===== src/rtl/spi_pkg.sv =====
`default_nettype none
// ============================================================================
//  Package     : spi_pkg
//  Description : Shared types and constants for the SPI master that drives
//                the single-clock SPI slave/RAM wrapper.
//                - opcode_e : 2-bit command opcode carried in cmd[9:8]
//                - state_e  : master frame sequencer states
//                - CMD_W / DATA_W : command and reply widths
//  Revision    : 1.0 - initial release
// ============================================================================
package spi_pkg;

    localparam int CMD_W  = 10;
    localparam int DATA_W = 8;

    typedef enum logic [1:0] {
        WR_ADDR = 2'b00,
        WR_DATA = 2'b01,
        RD_ADDR = 2'b10,
        RD_DATA = 2'b11
    } opcode_e;

    typedef enum logic [2:0] {
        ST_IDLE      = 3'd0,
        ST_START     = 3'd1,
        ST_SHIFT_OUT = 3'd2,
        ST_WAIT_RD   = 3'd3,
        ST_SHIFT_IN  = 3'd4,
        ST_END       = 3'd5
    } state_e;

    // Largest of three values; sizes the shared gap/latency counter.
    function automatic int max3(input int a, input int b, input int c);
        int m;
        m = (a > b) ? a : b;
        return (m > c) ? m : c;
    endfunction

endpackage
`default_nettype wire


===== src/rtl/spi_master.sv =====
`default_nettype none
// ============================================================================
//  Module      : spi_master
//  Description : SPI initiator. Accepts 10-bit command words from a host via
//                a valid/ready handshake, frames them MSB first on SS_n/MOSI
//                and, for read-data commands (opcode 2'b11), captures the
//                8-bit MISO reply and returns it with a one-cycle pulse.
//  Ports       :
//    clk        in   clock, all logic on posedge
//    rst_n      in   synchronous active-low reset
//    cmd_valid  in   host presents a command
//    cmd_data   in   [9:8] opcode, [7:0] address/data
//    cmd_ready  out  high only while idle
//    MISO       in   serial data from slave
//    MOSI       out  serial data to slave
//    SS_n       out  active-low frame select
//    rd_valid   out  one-cycle pulse qualifying rd_data
//    rd_data    out  captured reply byte, held until next read completes
//    busy       out  high in every state except idle
//  Revision    : 1.0 - initial release
// ============================================================================
module spi_master
    import spi_pkg::*;
#(
    parameter int GAP_CYCLES = 1,
    parameter int RD_LATENCY = 2,
    parameter int IDLE_GAP   = 1
) (
    input  logic              clk,
    input  logic              rst_n,
    input  logic              cmd_valid,
    input  logic [CMD_W-1:0]  cmd_data,
    output logic              cmd_ready,
    input  logic              MISO,
    output logic              MOSI,
    output logic              SS_n,
    output logic              rd_valid,
    output logic [DATA_W-1:0] rd_data,
    output logic              busy
);

    localparam int c_cnt_max = max3(GAP_CYCLES, RD_LATENCY, IDLE_GAP);
    localparam int c_cnt_w   = $clog2(c_cnt_max + 1);

    localparam logic [c_cnt_w-1:0] c_gap_last  = c_cnt_w'(GAP_CYCLES - 1);
    localparam logic [c_cnt_w-1:0] c_lat_last  = c_cnt_w'(RD_LATENCY - 1);
    localparam logic [c_cnt_w-1:0] c_idle_last = c_cnt_w'(IDLE_GAP - 1);
    localparam logic [3:0]         c_out_last  = 4'(CMD_W - 1);
    localparam logic [3:0]         c_in_last   = 4'(DATA_W - 1);

    // Zero-length phases would make the sequencer skip states entirely.
    if (GAP_CYCLES < 1) begin : g_chk_gap
        $error("spi_master: GAP_CYCLES must be at least 1");
    end
    if (RD_LATENCY < 1) begin : g_chk_lat
        $error("spi_master: RD_LATENCY must be at least 1");
    end
    if (IDLE_GAP < 1) begin : g_chk_idle
        $error("spi_master: IDLE_GAP must be at least 1");
    end

    state_e               r_state;
    state_e               w_state_next;
    logic [c_cnt_w-1:0]   r_gap_cnt;
    logic [3:0]           r_bit_cnt;
    logic [CMD_W-1:0]     r_cmd;
    logic [DATA_W-1:0]    r_shift_in;
    logic [DATA_W-1:0]    r_rd_data;
    logic                 r_rd_valid;
    logic                 w_accept;
    opcode_e              w_op;

    assign w_op     = opcode_e'(r_cmd[CMD_W-1 -: 2]);
    assign rd_valid = r_rd_valid;
    assign rd_data  = r_rd_data;

    // ------------------------------------------------------------------
    // State register
    // ------------------------------------------------------------------
    always_ff @(posedge clk) begin
        if (!rst_n) begin
            r_state <= ST_IDLE;
        end else begin
            r_state <= w_state_next;
        end
    end

    // ------------------------------------------------------------------
    // Next-state and frame outputs. SS_n/MOSI decode straight from the
    // registered state so a reset edge releases the bus at that edge.
    // ------------------------------------------------------------------
    always_comb begin
        w_state_next = r_state;
        cmd_ready    = 1'b0;
        busy         = 1'b1;
        SS_n         = 1'b0;
        MOSI         = 1'b0;
        w_accept     = 1'b0;

        case (r_state)
            ST_IDLE: begin
                cmd_ready = 1'b1;
                busy      = 1'b0;
                SS_n      = 1'b1;
                if (cmd_valid) begin
                    w_accept     = 1'b1;
                    w_state_next = ST_START;
                end
            end
            ST_START: begin
                // MOSI pre-drives the first bit during the slave's check cycle.
                MOSI = r_cmd[CMD_W-1];
                if (r_gap_cnt == c_gap_last) begin
                    w_state_next = ST_SHIFT_OUT;
                end
            end
            ST_SHIFT_OUT: begin
                MOSI = r_cmd[c_out_last - r_bit_cnt];
                if (r_bit_cnt == c_out_last) begin
                    w_state_next = (w_op == RD_DATA) ? ST_WAIT_RD : ST_END;
                end
            end
            ST_WAIT_RD: begin
                if (r_gap_cnt == c_lat_last) begin
                    w_state_next = ST_SHIFT_IN;
                end
            end
            ST_SHIFT_IN: begin
                if (r_bit_cnt == c_in_last) begin
                    w_state_next = ST_END;
                end
            end
            ST_END: begin
                SS_n = 1'b1;
                if (r_gap_cnt == c_idle_last) begin
                    w_state_next = ST_IDLE;
                end
            end
            default: begin
                w_state_next = ST_IDLE;
            end
        endcase
    end

    // ------------------------------------------------------------------
    // Datapath: command capture, phase counters, MISO capture.
    // Both counters restart on every state change so each phase counts
    // from zero regardless of how the previous phase ended.
    // ------------------------------------------------------------------
    always_ff @(posedge clk) begin
        if (!rst_n) begin
            r_cmd      <= '0;
            r_gap_cnt  <= '0;
            r_bit_cnt  <= '0;
            r_shift_in <= '0;
            r_rd_data  <= '0;
            r_rd_valid <= 1'b0;
        end else begin
            if (w_accept) begin
                r_cmd <= cmd_data;
            end

            if (w_state_next != r_state) begin
                r_gap_cnt <= '0;
                r_bit_cnt <= '0;
            end else begin
                if (r_state inside {ST_START, ST_WAIT_RD, ST_END}) begin
                    r_gap_cnt <= r_gap_cnt + 1'b1;
                end
                if (r_state inside {ST_SHIFT_OUT, ST_SHIFT_IN}) begin
                    r_bit_cnt <= r_bit_cnt + 1'b1;
                end
            end

            r_rd_valid <= 1'b0;
            if (r_state == ST_SHIFT_IN) begin
                r_shift_in <= {r_shift_in[DATA_W-2:0], MISO};
                // Last sample goes straight into rd_data so the pulse lines
                // up with the first END cycle.
                if (r_bit_cnt == c_in_last) begin
                    r_rd_data  <= {r_shift_in[DATA_W-2:0], MISO};
                    r_rd_valid <= 1'b1;
                end
            end
        end
    end

    // ------------------------------------------------------------------
    // Protocol properties
    // ------------------------------------------------------------------
    a_ss_low_in_shift: assert property (@(posedge clk) disable iff (!rst_n)
        (r_state inside {ST_SHIFT_OUT, ST_SHIFT_IN}) |-> !SS_n);

    a_rd_valid_pulse: assert property (@(posedge clk) disable iff (!rst_n)
        rd_valid |=> !rd_valid);

    a_rd_valid_op: assert property (@(posedge clk) disable iff (!rst_n)
        rd_valid |-> (w_op == RD_DATA));

endmodule
`default_nettype wire


===== config.mk =====
export PLATFORM = ihp-sg13g2
export DESIGN_NAME = spi_master
export DESIGN_NICKNAME = d
export VERILOG_FILES = /design/src/rtl/spi_pkg.sv /design/src/rtl/spi_master.sv
export SDC_FILE = /design/constraint.sdc
export NUM_CORES = 1
export LEC_CHECK = 0
export ABC_AREA = 1
export BUFFER_PORTS_ARGS = -buffer_cell sg13g2_buf_2
export CAP_MARGIN = 20
export CORE_MARGIN = 20
export CORE_UTILIZATION = 45
export CTS_CLUSTER_SIZE = 6
export DETAILED_ROUTE_END_ITERATION = 6
export PLACE_DENSITY = 0.76
export SETUP_SLACK_MARGIN = 0.05
export SLEW_MARGIN = 20
export SYNTH_ARGS = -nofsm -noshare
export SYNTH_HDL_FRONTEND = slang
export SYNTH_SLANG_ARGS = --single-unit

===== constraint.sdc =====
create_clock -name clk -period 1.79 [get_ports clk]
set_clock_uncertainty 0.05 [all_clocks]
set_input_delay 0.358 -clock clk [delete_from_list [all_inputs] [get_ports clk]]
set_output_delay 0.358 -clock clk [all_outputs]
set_load 0.01 [all_outputs]

# Word-level counts from Yosys, hierarchy flattened
# Cells that the tools add are included.
totals:
  out_inout_bits: 13
  register_bits: 35
  input_bits: 14
classes:
  eq_ne: 10
  order_cmp: 1
  reduce_logical: 8
  muxes: 17
  bitwise_logic: 1
  addsub: 3
ops:
  columns: ["cell", "n"]
  rows:
  - ["$mux W3", 7]
  - ["$pmux W3 S6", 1]
  - ["$mux W1", 7]
  - ["$eq A3 B2 Y1 const B", 2]
  - ["$eq A3 B3 Y1 const B", 2]
  - ["$lt A4 B5 Y1 const B", 1]
  - ["$add A4 B1 Y4 const B", 1]
  - ["$bmux W1 S4", 1]
  - ["$eq A4 B3 Y1 const B", 1]
  - ["$eq A4 B4 Y1 const B", 1]
  - ["$reduce_and A2 Y1", 2]
  - ["$reduce_or A2 Y1", 2]
  - ["$sub A4 B4 Y4 const A", 1]
  - ["$eq A3 B1 Y1 const B", 1]
  - ["$logic_not A3 Y1", 1]
  - ["$ne A3 B3 Y1", 1]
  - ["$reduce_bool A3 Y1", 1]
  - ["$add A2 B1 Y2 const B", 1]
  - ["$eq A2 B1 Y1 const B", 1]
  - ["$eq A2 B2 Y1 const B", 1]
  - ["$logic_not A2 Y1", 1]
  - ["$pmux W1 S2", 1]
  - ["$reduce_bool A2 Y1", 1]
  - ["$not A1 Y1", 1]

# Depth between registers and ports, before layout
# Gate-level depths: netlist of the first run.
logic_depth:
  depth_word: 6
  ltp_mapped: 10
  mapped_depth_nobuf: 9

# Worst setup path after synthesis of the first run
# No wires, ideal clock.
synth_path:
  path_type: "register to output"
  startpoint: "reg r_state[0]"
  endpoint: "out MOSI"
  stages_incl_launch_ff: 7
  setup_slack_ps: 705
  t_required_ps: 1382
  n_path_buf: 0
  t_arrival_ps: 677
  path_cell_list: "dfrbpq_1 inv_1 nand3_1 a21oi_1 nor2b_1 nand2_1 nand2_1"
synth_via:
  elab_chain_len: 2
  elab_cells_between_ends: 3
synth_rtl:
  columns: ["item", "line", "rtl"]
  rows:
  - ["from (decl)", "spi_master.sv:62", "state_e r_state;"]
  - ["from (signal assigned)", "spi_master.sv:84", "r_state <= w_state_next;"]
  - ["$eq A3 B2 Y1 or $eq A3 B1 Y1 (tied branches)", "spi_master.sv:100", "case (r_state)"]
  - ["$pmux W1 S2 *", "spi_master.sv:100", null]
  - ["to (decl)", "spi_master.sv:35", "output logic MOSI,"]
# Every way passes the cells marked *; elsewhere a longest branch is shown, timed or not.

# Final worst setup path of the first run
layout_path:
  startpoint: "reg r_bit_cnt[0]"
  endpoint: "out MOSI"
layout_via:
  elab_chain_len: 4
layout_rtl:
  columns: ["item", "line", "rtl"]
  rows:
  - ["from (decl)", "spi_master.sv:65", "logic [3:0] r_bit_cnt;"]
  - ["from (signal assigned)", "spi_master.sv:171", "r_bit_cnt <= r_bit_cnt + 1'b1;"]
  - ["$sub A4 B4 Y4", "spi_master.sv:118", "MOSI = r_cmd[c_out_last - r_bit_cnt];"]
  - ["$bmux W1 S4", "spi_master.sv:118", null]
  - ["$mux W1 (not written as such)", "spi_master.sv:118", null]
  - ["$pmux W1 S2", "spi_master.sv:100", null]
# No other way between the ends. The select of a mux whose other input is x is not followed.

==> results of run 1 <==
==> layout by cell type (no fill, tap or decap), drive strengths merged <==
master / count
nor2b: 2
nor4: 1
tiehi: 35
nand2: 23
nand3: 16
nand2b: 1
a21oi: 28
xnor2: 6
nor2: 20
dfrbpq: 35
o21ai: 27
buf: 45
a22oi: 1
inv: 39
nor3: 10
==> per-stage QoR <==
stage / util [%] / hold WS (ns) / cell area [um2]
after detailed placement: 55.3 / 0.237 / 3670
after global placement: 55.3 / 0.233 / 3670
after floorplan: - / 0.217 / 3420
after CTS: 57.7 / 0.248 / 3830
after global routing: 57.7 / 0.253 / 3830
final: 57.7 / 0.243 / 3830
==> area by class of cell <==
class | instances | area, um2
fill | 372 | 2800
sequential | 35 | 1710
multi-input combinational | 135 | 1200
timing repair buffer | 36 | 308
tie | 35 | 254
inverter | 34 | 191
clock buffer | 9 | 131
clock inverter | 5 | 27.2
==> worst max-delay path, delay by kind of cell (launching register included) <==
family,cells,cell delay (ns)
AND/OR/NAND/NOR,8,0.47
buffers and inverters,2,0.25
flip-flops,1,0.21
==> logic make-up after synthesis <==
logic type             Yosys count
AO/OA/AOI/OAI                   56
XOR/XNOR                         6
flip-flops                      35
other                            1
AND/OR/NAND/NOR                 73
buffers and inverters           41
==> power breakdown <==
group          switching (W)  internal (W)
registers          0.0000146       0.00110
logic              0.0000881     0.0000465
clock network       0.000188      0.000192
==> path summary, 6_finish.rpt <==
| kind | endpoint | depth (start not counted) | slack, ns | start |
|---|---|---|---|---|
| max | MOSI | 10 | 0.22 | r_bit_cnt[0] |
| min | rd_data[1] | 2 | 0.24 | rd_data[1] |
| max reg2reg | rd_data[6] | 9 | 0.47 | r_bit_cnt[0] |
| min reg2reg | rd_data[1] | 2 | 0.24 | rd_data[1] |
==> state kept, by name, indices dropped and copies added, names as in the netlist <==
name        count
r_cmd          10
rd_data         8
r_shift_in      7
r_bit_cnt       4
r_state         3
r_gap_cnt       2
rd_valid        1
==> routing by layer <==
layer   vias up  share of wire [%]  global-route usage, %
Metal5        -                  0                      0
Metal4        0                1.7                      0
Metal3       30                 40                   7.61
Metal2      621                 58                   14.2
Metal1      833                  -                      -
==> out/metrics.yaml, run 1 <==
dieWidth_um: 124
initial_core_util_pct: 47.8
drc: 0
grtUsageTotal_pct: 5.24
slew_headroom_pct: 92.3
crit_chain: "buf_1, nand2_1, nor2_1, nor2_1, nand3_1, nand2_1, nand2_1, nand2_1, nand2_1, buf_2"
rsz0062_at_grt: "false"
io_buffers: 26
routed_wl_um: 5390
fin_cells: 289
tns_ns: 0
status: "finished clean"
synth-compound-area-share_pct: 16.1
slew_violations: 0
cts_buffer_depth: 2
grt_pass1_vias: 1483
min_path_type: "register to register"
dp.cells: 275
p_per_area_nw_per_um2: 426
finalCriticalPeriod_ns: 1.57
cpMostUsedCell: "nand2_1"
critPathKind: "register to output port"
drv_fanout: 0
synth_top_cell_by_area: "dfrbpq_1"
seq_area_frac_synth_pct: 54.1
critical-path-max-stage-delay_ns: 0.21
grt_max_degree: 9
synth-seq-cells: 35
finalHoldViolCount: 0
critPathRequiredTime_ns: 1.38
endpoint_kind: "output port"
area_growth_pct: 20.7
cts-hold-fix-buffers: 0
yosysWarnings: 1
syn_inst: 212
wl_per_cell_um: 18.7
diodes: 0
clock-root-buffer: "buf_4"
core_area_um2: 6630
tightest_slew_ns: 0.193
metal3RoutedLength_um: 2170
ctsHtreeMaxLevel: 3
crit_slowest_cell: "dfrbpq_1"
synth_top_flop_cell: "dfrbpq_1"
cts_tree: "built"
drt_iter0_markers: 75
drt_first_pass_iters: 4
vias: 1484
total_power_w: 0.00163
p_leak_nw: 191
tapCellCount: 0
hpwl_um: 4190
synthTopCellsByArea: "dfrbpq_1, a21oi_1, o21ai_1"
dp_slack_ns: 0.470
drive_above_1_share_pct: 14.9
ant_nets: 0
synthSimpleGateAreaFrac_pct: 19.1
grt_pass1_wl_um: 8850
die_y_um: 124
syn_avg_cell_area_um2: 15.0
post-route-period-util_pct: 87.5
critPathMaxFanout: 8
vdd_drop_max_mv: 4.77
cap_violations: 0
ctsResizeCount: 0
grt_antenna_before_repair: 0
grt_overflow: 0
ys_types: 19
synth_top_area_share_pct: 54.1
syn_area_um2: 3170
wl_metal2_um: 3140
drt-vias-per-instance: 5.13
muxShareOfSynthArea_pct: 0
worst_slack_ns: 0.224
cts_setup_buffers: 0
cts.clk_slew.worst_paths_ns: 0.04
cts_inserted_buffers: 9
num_io_pins: 27
num_rows: 21
clk_latency_ns: 0.23
synth_comb_area_leader: "simple AND/OR/NAND/NOR gates"
cp.arrival_ns: 1.16
die_area_um2: 15400
setup_viol: 0
clock-sinks: 35
max_clock_freq_mhz: 639
nets: 300
cp-start-kind: "register"
gp_congestion: 0.496
dr_wl_metal4_um: 92
post-synth-top-count-cell: "dfrbpq_1"
yosys-top-cells-count: "dfrbpq_1, inv_1, a21oi_1"
synth_xor_area_share_pct: 2.75
No activity file was read; power rests on OpenSTA's default activity.
==> run 2: changes to the inputs <==
--- a/config.mk
+++ b/config.mk
@@ -13,5 +13,5 @@
 export CTS_CLUSTER_SIZE = 6
 export DETAILED_ROUTE_END_ITERATION = 6
-export PLACE_DENSITY = 0.76
+export PLACE_DENSITY = 0.78
 export SETUP_SLACK_MARGIN = 0.05
 export SLEW_MARGIN = 20
==> constraint.sdc (replaced) <==
create_clock -name clk -period 1.3 [get_ports clk]
set_clock_uncertainty 0.05 [all_clocks]
set_input_delay 0.13 -clock clk [delete_from_list [all_inputs] [get_ports clk]]
set_output_delay 0.13 -clock clk [all_outputs]
set_load 0.01 [all_outputs]
==> run 2 against run 1 <==
Total power grew 38%. Register-to-register slack got worse by 0.33 ns. First-iteration DRC count down 13%. Core utilization increased by 1.9 points. Critical path type unchanged.
==> out/metrics.yaml, run 2 (synthesis results as in run 1) <==
die_y_um: 124  # unchanged
slew_violations: 0  # unchanged
crit_chain: "buf_8, nor3_1, nor4_2, nor2b_1, nand2_1, nand2_1, buf_2"
largest_reg_flops: 10  # unchanged
grt_overflow: 0  # unchanged
crit_slowest_cell: "dfrbpq_2"
diodes: 0  # unchanged
switching_power_w: 0.000396  # +36%
dp_slack_ns: 0.138  # -0.332 ns
crit_buf_inv: 2  # unchanged
swShare_pct: 17.6  # -0.24 points
cts_tree: "built"
io_buffers: 26  # unchanged
grtUsageTotal_pct: 5.11  # -0.12 points
core_area_um2: 6630  # unchanged
tapCellCount: 0  # unchanged
clk_latency_ns: 0.22  # about the same
cts_buffer_depth: 2  # unchanged
ant_nets: 0  # unchanged
grt_pass1_wl_um: 8830  # -0.24%
design_area_um2: 3950  # +3.3%
clock-root-buffer: "buf_4"
grt_max_degree: 9  # unchanged
rsz0062_at_grt: "true"
clock-sinks: 35  # unchanged
cap_violations: 0  # unchanged
critPathMaxFanout: 8  # unchanged
critical-path-max-stage-delay_ns: 0.21  # about the same
finalCriticalPeriod_ns: 1.19
drt_iter0_markers: 65  # -13%
nets: 305  # +1.7%
fillCellCount: 372  # unchanged
p_per_area_nw_per_um2: 569  # +34%
area_growth_pct: 24.6
cp.arrival_ns: 1.01  # -0.15 ns
num_io_pins: 27  # unchanged
num_rows: 21  # unchanged
cts.clk_slew.worst_paths_ns: 0.04  # about the same
post-route-period-util_pct: 91.4
worst_slack_ns: 0.112  # -0.112 ns
drt-vias-per-instance: 5.09  # -0.84%
grt_pass1_vias: 1539  # +3.8%
slew_headroom_pct: 93.6  # +1.3 points
critPathKind: "register to output port"
crit_family: "simple AND/OR/NAND/NOR gates"
hpwl_um: 4210  # +0.46%
drv_fanout: 0  # unchanged
wl_per_cell_um: 18.7  # +0.36%
routed_wl_um: 5510  # +2.1%
vias: 1497  # +0.88%
cts-hold-fix-buffers: 0  # unchanged
max_clock_freq_mhz: 842
clkPwrFrac_pct: 22.8  # -0.6 points
setup_viol: 0  # unchanged
status: "finished clean"
p_int_w: 0.00185  # +38%
cp-start-kind: "register"
critPathRequiredTime_ns: 1.12  # -0.26 ns
initial_core_util_pct: 47.8  # unchanged
regMostFlops: "r_cmd"
final_common_cell: "tiehi"
drt_first_pass_iters: 4  # unchanged
combinationalPowerShare_pct: 8.9  # +0.6 points
tns_ns: 0  # unchanged
vdd_drop_max_mv: 6.12  # +28%
ctsHtreeMaxLevel: 3  # unchanged
p_seq_share_pct: 68.3  # about the same
drc: 0  # unchanged
fin_util_pct: 59.6  # +1.9 points
gp_congestion: 0.496  # about the same
finalHoldViolCount: 0  # unchanged
die_area_um2: 15400  # unchanged
min_path_type: "input pin to register"
mostFrequentLayoutCells: "tiehi, inv_1, dfrbpq_1"
cts_inserted_buffers: 9  # unchanged
drive_above_1_share_pct: 21.4  # +6.5 points
place_area_um2: 3680  # +0.40%
p_leak_nw: 183  # -4.1%
grt_antenna_before_repair: 0  # unchanged
tightest_slew_ns: 0.161  # -0.0324 ns
cpMostUsedCell: "nand2_1"
dieWidth_um: 124  # unchanged
endpoint_kind: "output port"
## run 2: worst register-to-register path: cells and delay by family (launching register included)
kind,cells,stage delay (ns)
flip-flops,1,0.23
AND/OR/NAND/NOR,7,0.56
buffers and inverters,2,0.19
## run 2: path summary, 6_finish.rpt
check / from / to / slack [ns] / cells past startpoint
worst min-delay path: MISO / rd_data[0] / 0.04 / 3
worst max register to register: r_state[0] / r_bit_cnt[0] / 0.14 / 9
worst max-delay path: r_bit_cnt[0] / MOSI / 0.11 / 7
worst min register to register: r_shift_in[6] / r_shift_in[6] / 0.24 / 2
## run 2: power by group through the flow
stage / registers (W) / clock network, W / logic, W
after floorplan: 0.00154 / 0 / 0.000125
after global placement: 0.00155 / 0 / 0.000179
after detailed placement: 0.00155 / 0 / 0.000182
after CTS: 0.00153 / 0.000527 / 0.000188
after global routing: 0.00154 / 0.000570 / 0.000228
final: 0.00154 / 0.000513 / 0.000200
## run 2: layout make-up
class / count / area, um2 / share of cell area [%]
Clock buffer: 9 / 131 / 3.31
Multi-Input combinational cell: 135 / 1260 / 31.9
Tie cell: 35 / 254 / 6.43
Timing Repair Buffer: 41 / 365 / 9.23
Sequential cell: 35 / 1720 / 43.6
Clock inverter: 5 / 27.2 / 0.689
Inverter: 34 / 194 / 4.91
## run 2: routing by layer
metal | part of all wire, % | wire, um | track usage, % | vias to the layer above
Metal4 | 2.8 | 152 | 0.181 | 0
Metal2 | 59 | 3250 | 13.5 | 624
Metal5 | 0 | 0 | 0 | -
Metal3 | 38 | 2110 | 7.59 | 24
Metal1 | - | - | - | 849
## run 2: what timing repair did
| item | in CTS | in global routing |
|---|---|---|
| setup buffers | 1 | 2 |
| pin swaps | 1 | 4 |
| setup endpoints to repair | 1 | 8 |
| gates resized for setup | 2 | 18 |
## run 2: through the flow
stage                     power (W)  hold WS [ns]  std cells
after detailed placement    0.00173         0.236        277
final                       0.00225        0.0359        294
after CTS                   0.00225        0.0275        292
after floorplan             0.00167         0.191        246
after global routing        0.00234        0.0325        294
after global placement      0.00173         0.233        277
==> run 3: changes to the inputs <==
- CORE_UTILIZATION: 45 -> 51
- CTS_CLUSTER_SIZE: 6 -> 7
- PLACE_DENSITY: 0.78 -> 0.86
==> run 3 against run 2 <==
Sequential power is essentially flat. First-iteration DRC count grew 4.6%. Setup slack lost 0.026 ns. Fmax shrank 2.2%. Flip-flop and latch count is the same. Sequential share of layout area shrank 0.088 points. Global-route usage grew 0.82 points. Critical path type unchanged.
==> out/metrics.yaml, run 3 (synthesis results as in run 1) <==
regMostFlops: "r_cmd"
p_per_area_nw_per_um2: 572  # +0.44%
r2r_cells: 8  # -1
ant_nets: 0  # unchanged
routed_wl_um: 5710  # +3.7%
slew_headroom_pct: 91.6  # -2.0 points
highest_layer: "Metal4"
tns_ns: 0  # unchanged
clock-root-buffer: "buf_4"
grt_pass1_wl_um: 9170  # +3.9%
fin_util_pct: 67.1  # +7.5 points
metal3RoutedLength_um: 2320  # +10%
slew_violations: 0  # unchanged
drc: 0  # unchanged
die_area_um2: 14100  # -8.0%
crit_slowest_cell: "dfrbpq_2"
hpwl_um: 4380  # +3.9%
largest_reg_flops: 10  # unchanged
vias: 1582  # +5.7%
cp-start-kind: "register"
status: "finished clean"
die_y_um: 119  # -4.1%
gp_congestion: 0.497  # +0.28%
drt_first_pass_iters: 4  # unchanged
hold_start: "MISO"
crit_family: "simple AND/OR/NAND/NOR gates"
cts_tree: "built"
dp_slack_ns: 0.0480  # -0.0901 ns
nets: 302  # -0.98%
tightest_slew_ns: 0.210  # +0.0495 ns
clk_latency_ns: 0.22  # about the same
critPathRequiredTime_ns: 1.12  # about the same
ctsHtreeMaxLevel: 3  # unchanged
drv_fanout: 0  # unchanged
area_growth_pct: 25.1
grt_antenna_before_repair: 0  # unchanged
setup_viol: 0  # unchanged
vdd_drop_max_mv: 5.37  # -12%
num_rows: 20  # -4.8%
finalHoldViolCount: 0  # unchanged
diodes: 0  # unchanged
core_area_um2: 5910  # -11%
cpMostUsedCell: "nand2_2"
crit_buf_inv: 2  # unchanged
mostFrequentLayoutCells: "tiehi, inv_1, dfrbpq_1"
clock-sinks: 35  # unchanged
grt_pass1_vias: 1578  # +2.5%
crit_chain: "inv_2, nand3_1, a21oi_1, nor2b_2, nand2_2, nand2_2, buf_8"
path_depth: 7  # unchanged
cts.clk_slew.worst_paths_ns: 0.04  # about the same
r2r-start: "r_state[0]"
regArea_um2: 1730  # +0.21%
r2r_slack_ns: 0.12  # -0.02 ns
worst_slack_ns: 0.0856  # -0.0264 ns
rsz0062_at_grt: "true"
critical-path-max-stage-delay_ns: 0.21  # about the same
fin_hold_ws_ns: 0.0493  # +0.0133 ns
cap_violations: 0  # unchanged
critPathMaxFanout: 5  # -3
max_clock_freq_mhz: 823  # -2.2%
min_to: "rd_data[0]"
wl_metal2_um: 3020  # -7.0%
critPathKind: "register to output port"
drt_iter0_markers: 68  # +4.6%
cts_inserted_buffers: 9  # unchanged
endpoint_kind: "output port"
dr_wl_metal4_um: 366  # +140%
r2r-end: "r_bit_cnt[0]"
min_path_type: "input pin to register"
cts_buffer_depth: 2  # unchanged
drt-vias-per-instance: 5.44  # +6.8%
tapCellCount: 0  # unchanged
cts-hold-fix-buffers: 0  # unchanged
grt_overflow: 0  # unchanged
post-route-period-util_pct: 93.4  # +2.0 points
finalCriticalPeriod_ns: 1.21  # +0.0264 ns
p_leak_nw: 142  # -23%
grtUsageTotal_pct: 5.93  # +0.82 points
fillCellCount: 302  # -19%
wl_per_cell_um: 19.6  # +4.8%
drive_above_1_share_pct: 22.7  # +1.3 points
cp.arrival_ns: 1.03  # +0.02 ns
initial_core_util_pct: 53.6  # +5.8 points
num_io_pins: 27  # unchanged
multi_input_area_um2: 1260  # +0.29%
dieWidth_um: 119  # -4.1%
worstHoldPathCells: 3  # unchanged
grt_max_degree: 9  # unchanged
final_common_cell: "tiehi"
io_buffers: 26  # unchanged
run 3: cell type report:
class / count / share of cell area, %
tie: 35 / 6.40
multi-input combinational: 135 / 31.8
sequential: 35 / 43.5
clock buffer: 9 / 3.29
inverter: 34 / 4.98
timing repair buffer: 38 / 9.33
clock inverter: 5 / 0.686
run 3: worst max-delay path by stage:
stage | start | end | slack [ns]
finish | r_state[0] | MOSI | 0.09
global route | r_bit_cnt[0] | MOSI | -0.02
CTS | r_bit_cnt[0] | MOSI | 0.04
detailed placement | r_bit_cnt[0] | r_bit_cnt[1] | 0.05
global placement | r_bit_cnt[0] | r_bit_cnt[1] | 0.1
floorplan | r_state[1] | r_bit_cnt[2] | 0.33
run 3: what timing repair did:
action,4_1_cts,5_1_grt
setup endpoints to repair,3,7
pin swaps,3,5
resized for setup,9,19
endpoints found under the hold margin,0,0
setup buffers,3,0
run 3: power breakdown:
part | switching, W | internal, W
logic | 0.000131 | 0.0000772
registers | 0.0000203 | 0.00152
clock network | 0.000259 | 0.000265
total | 0.000410 | 0.00186
run 3: tightest hold or removal path, delay by kind of cell:
kind / cells / cell delay [ns]
compound gates: 1 / 0.06
buf+inv: 2 / 0.09
run 3: per-stage QoR:
stage | power (W) | cell area, um2 | instances
after CTS | 0.00227 | 3880 | 291
after floorplan | 0.00167 | 3420 | 246
after detailed placement | 0.00173 | 3660 | 274
after global placement | 0.00173 | 3660 | 274
after global routing | 0.00236 | 3970 | 291
final | 0.00227 | 3970 | 291
run 3: per-layer routing:
layer | GRT usage (%) | vias up
Metal5 | 0 | -
Metal3 | 8.54 | 70
Metal2 | 15.7 | 673
Metal1 | - | 839
Metal4 | 0.443 | 0
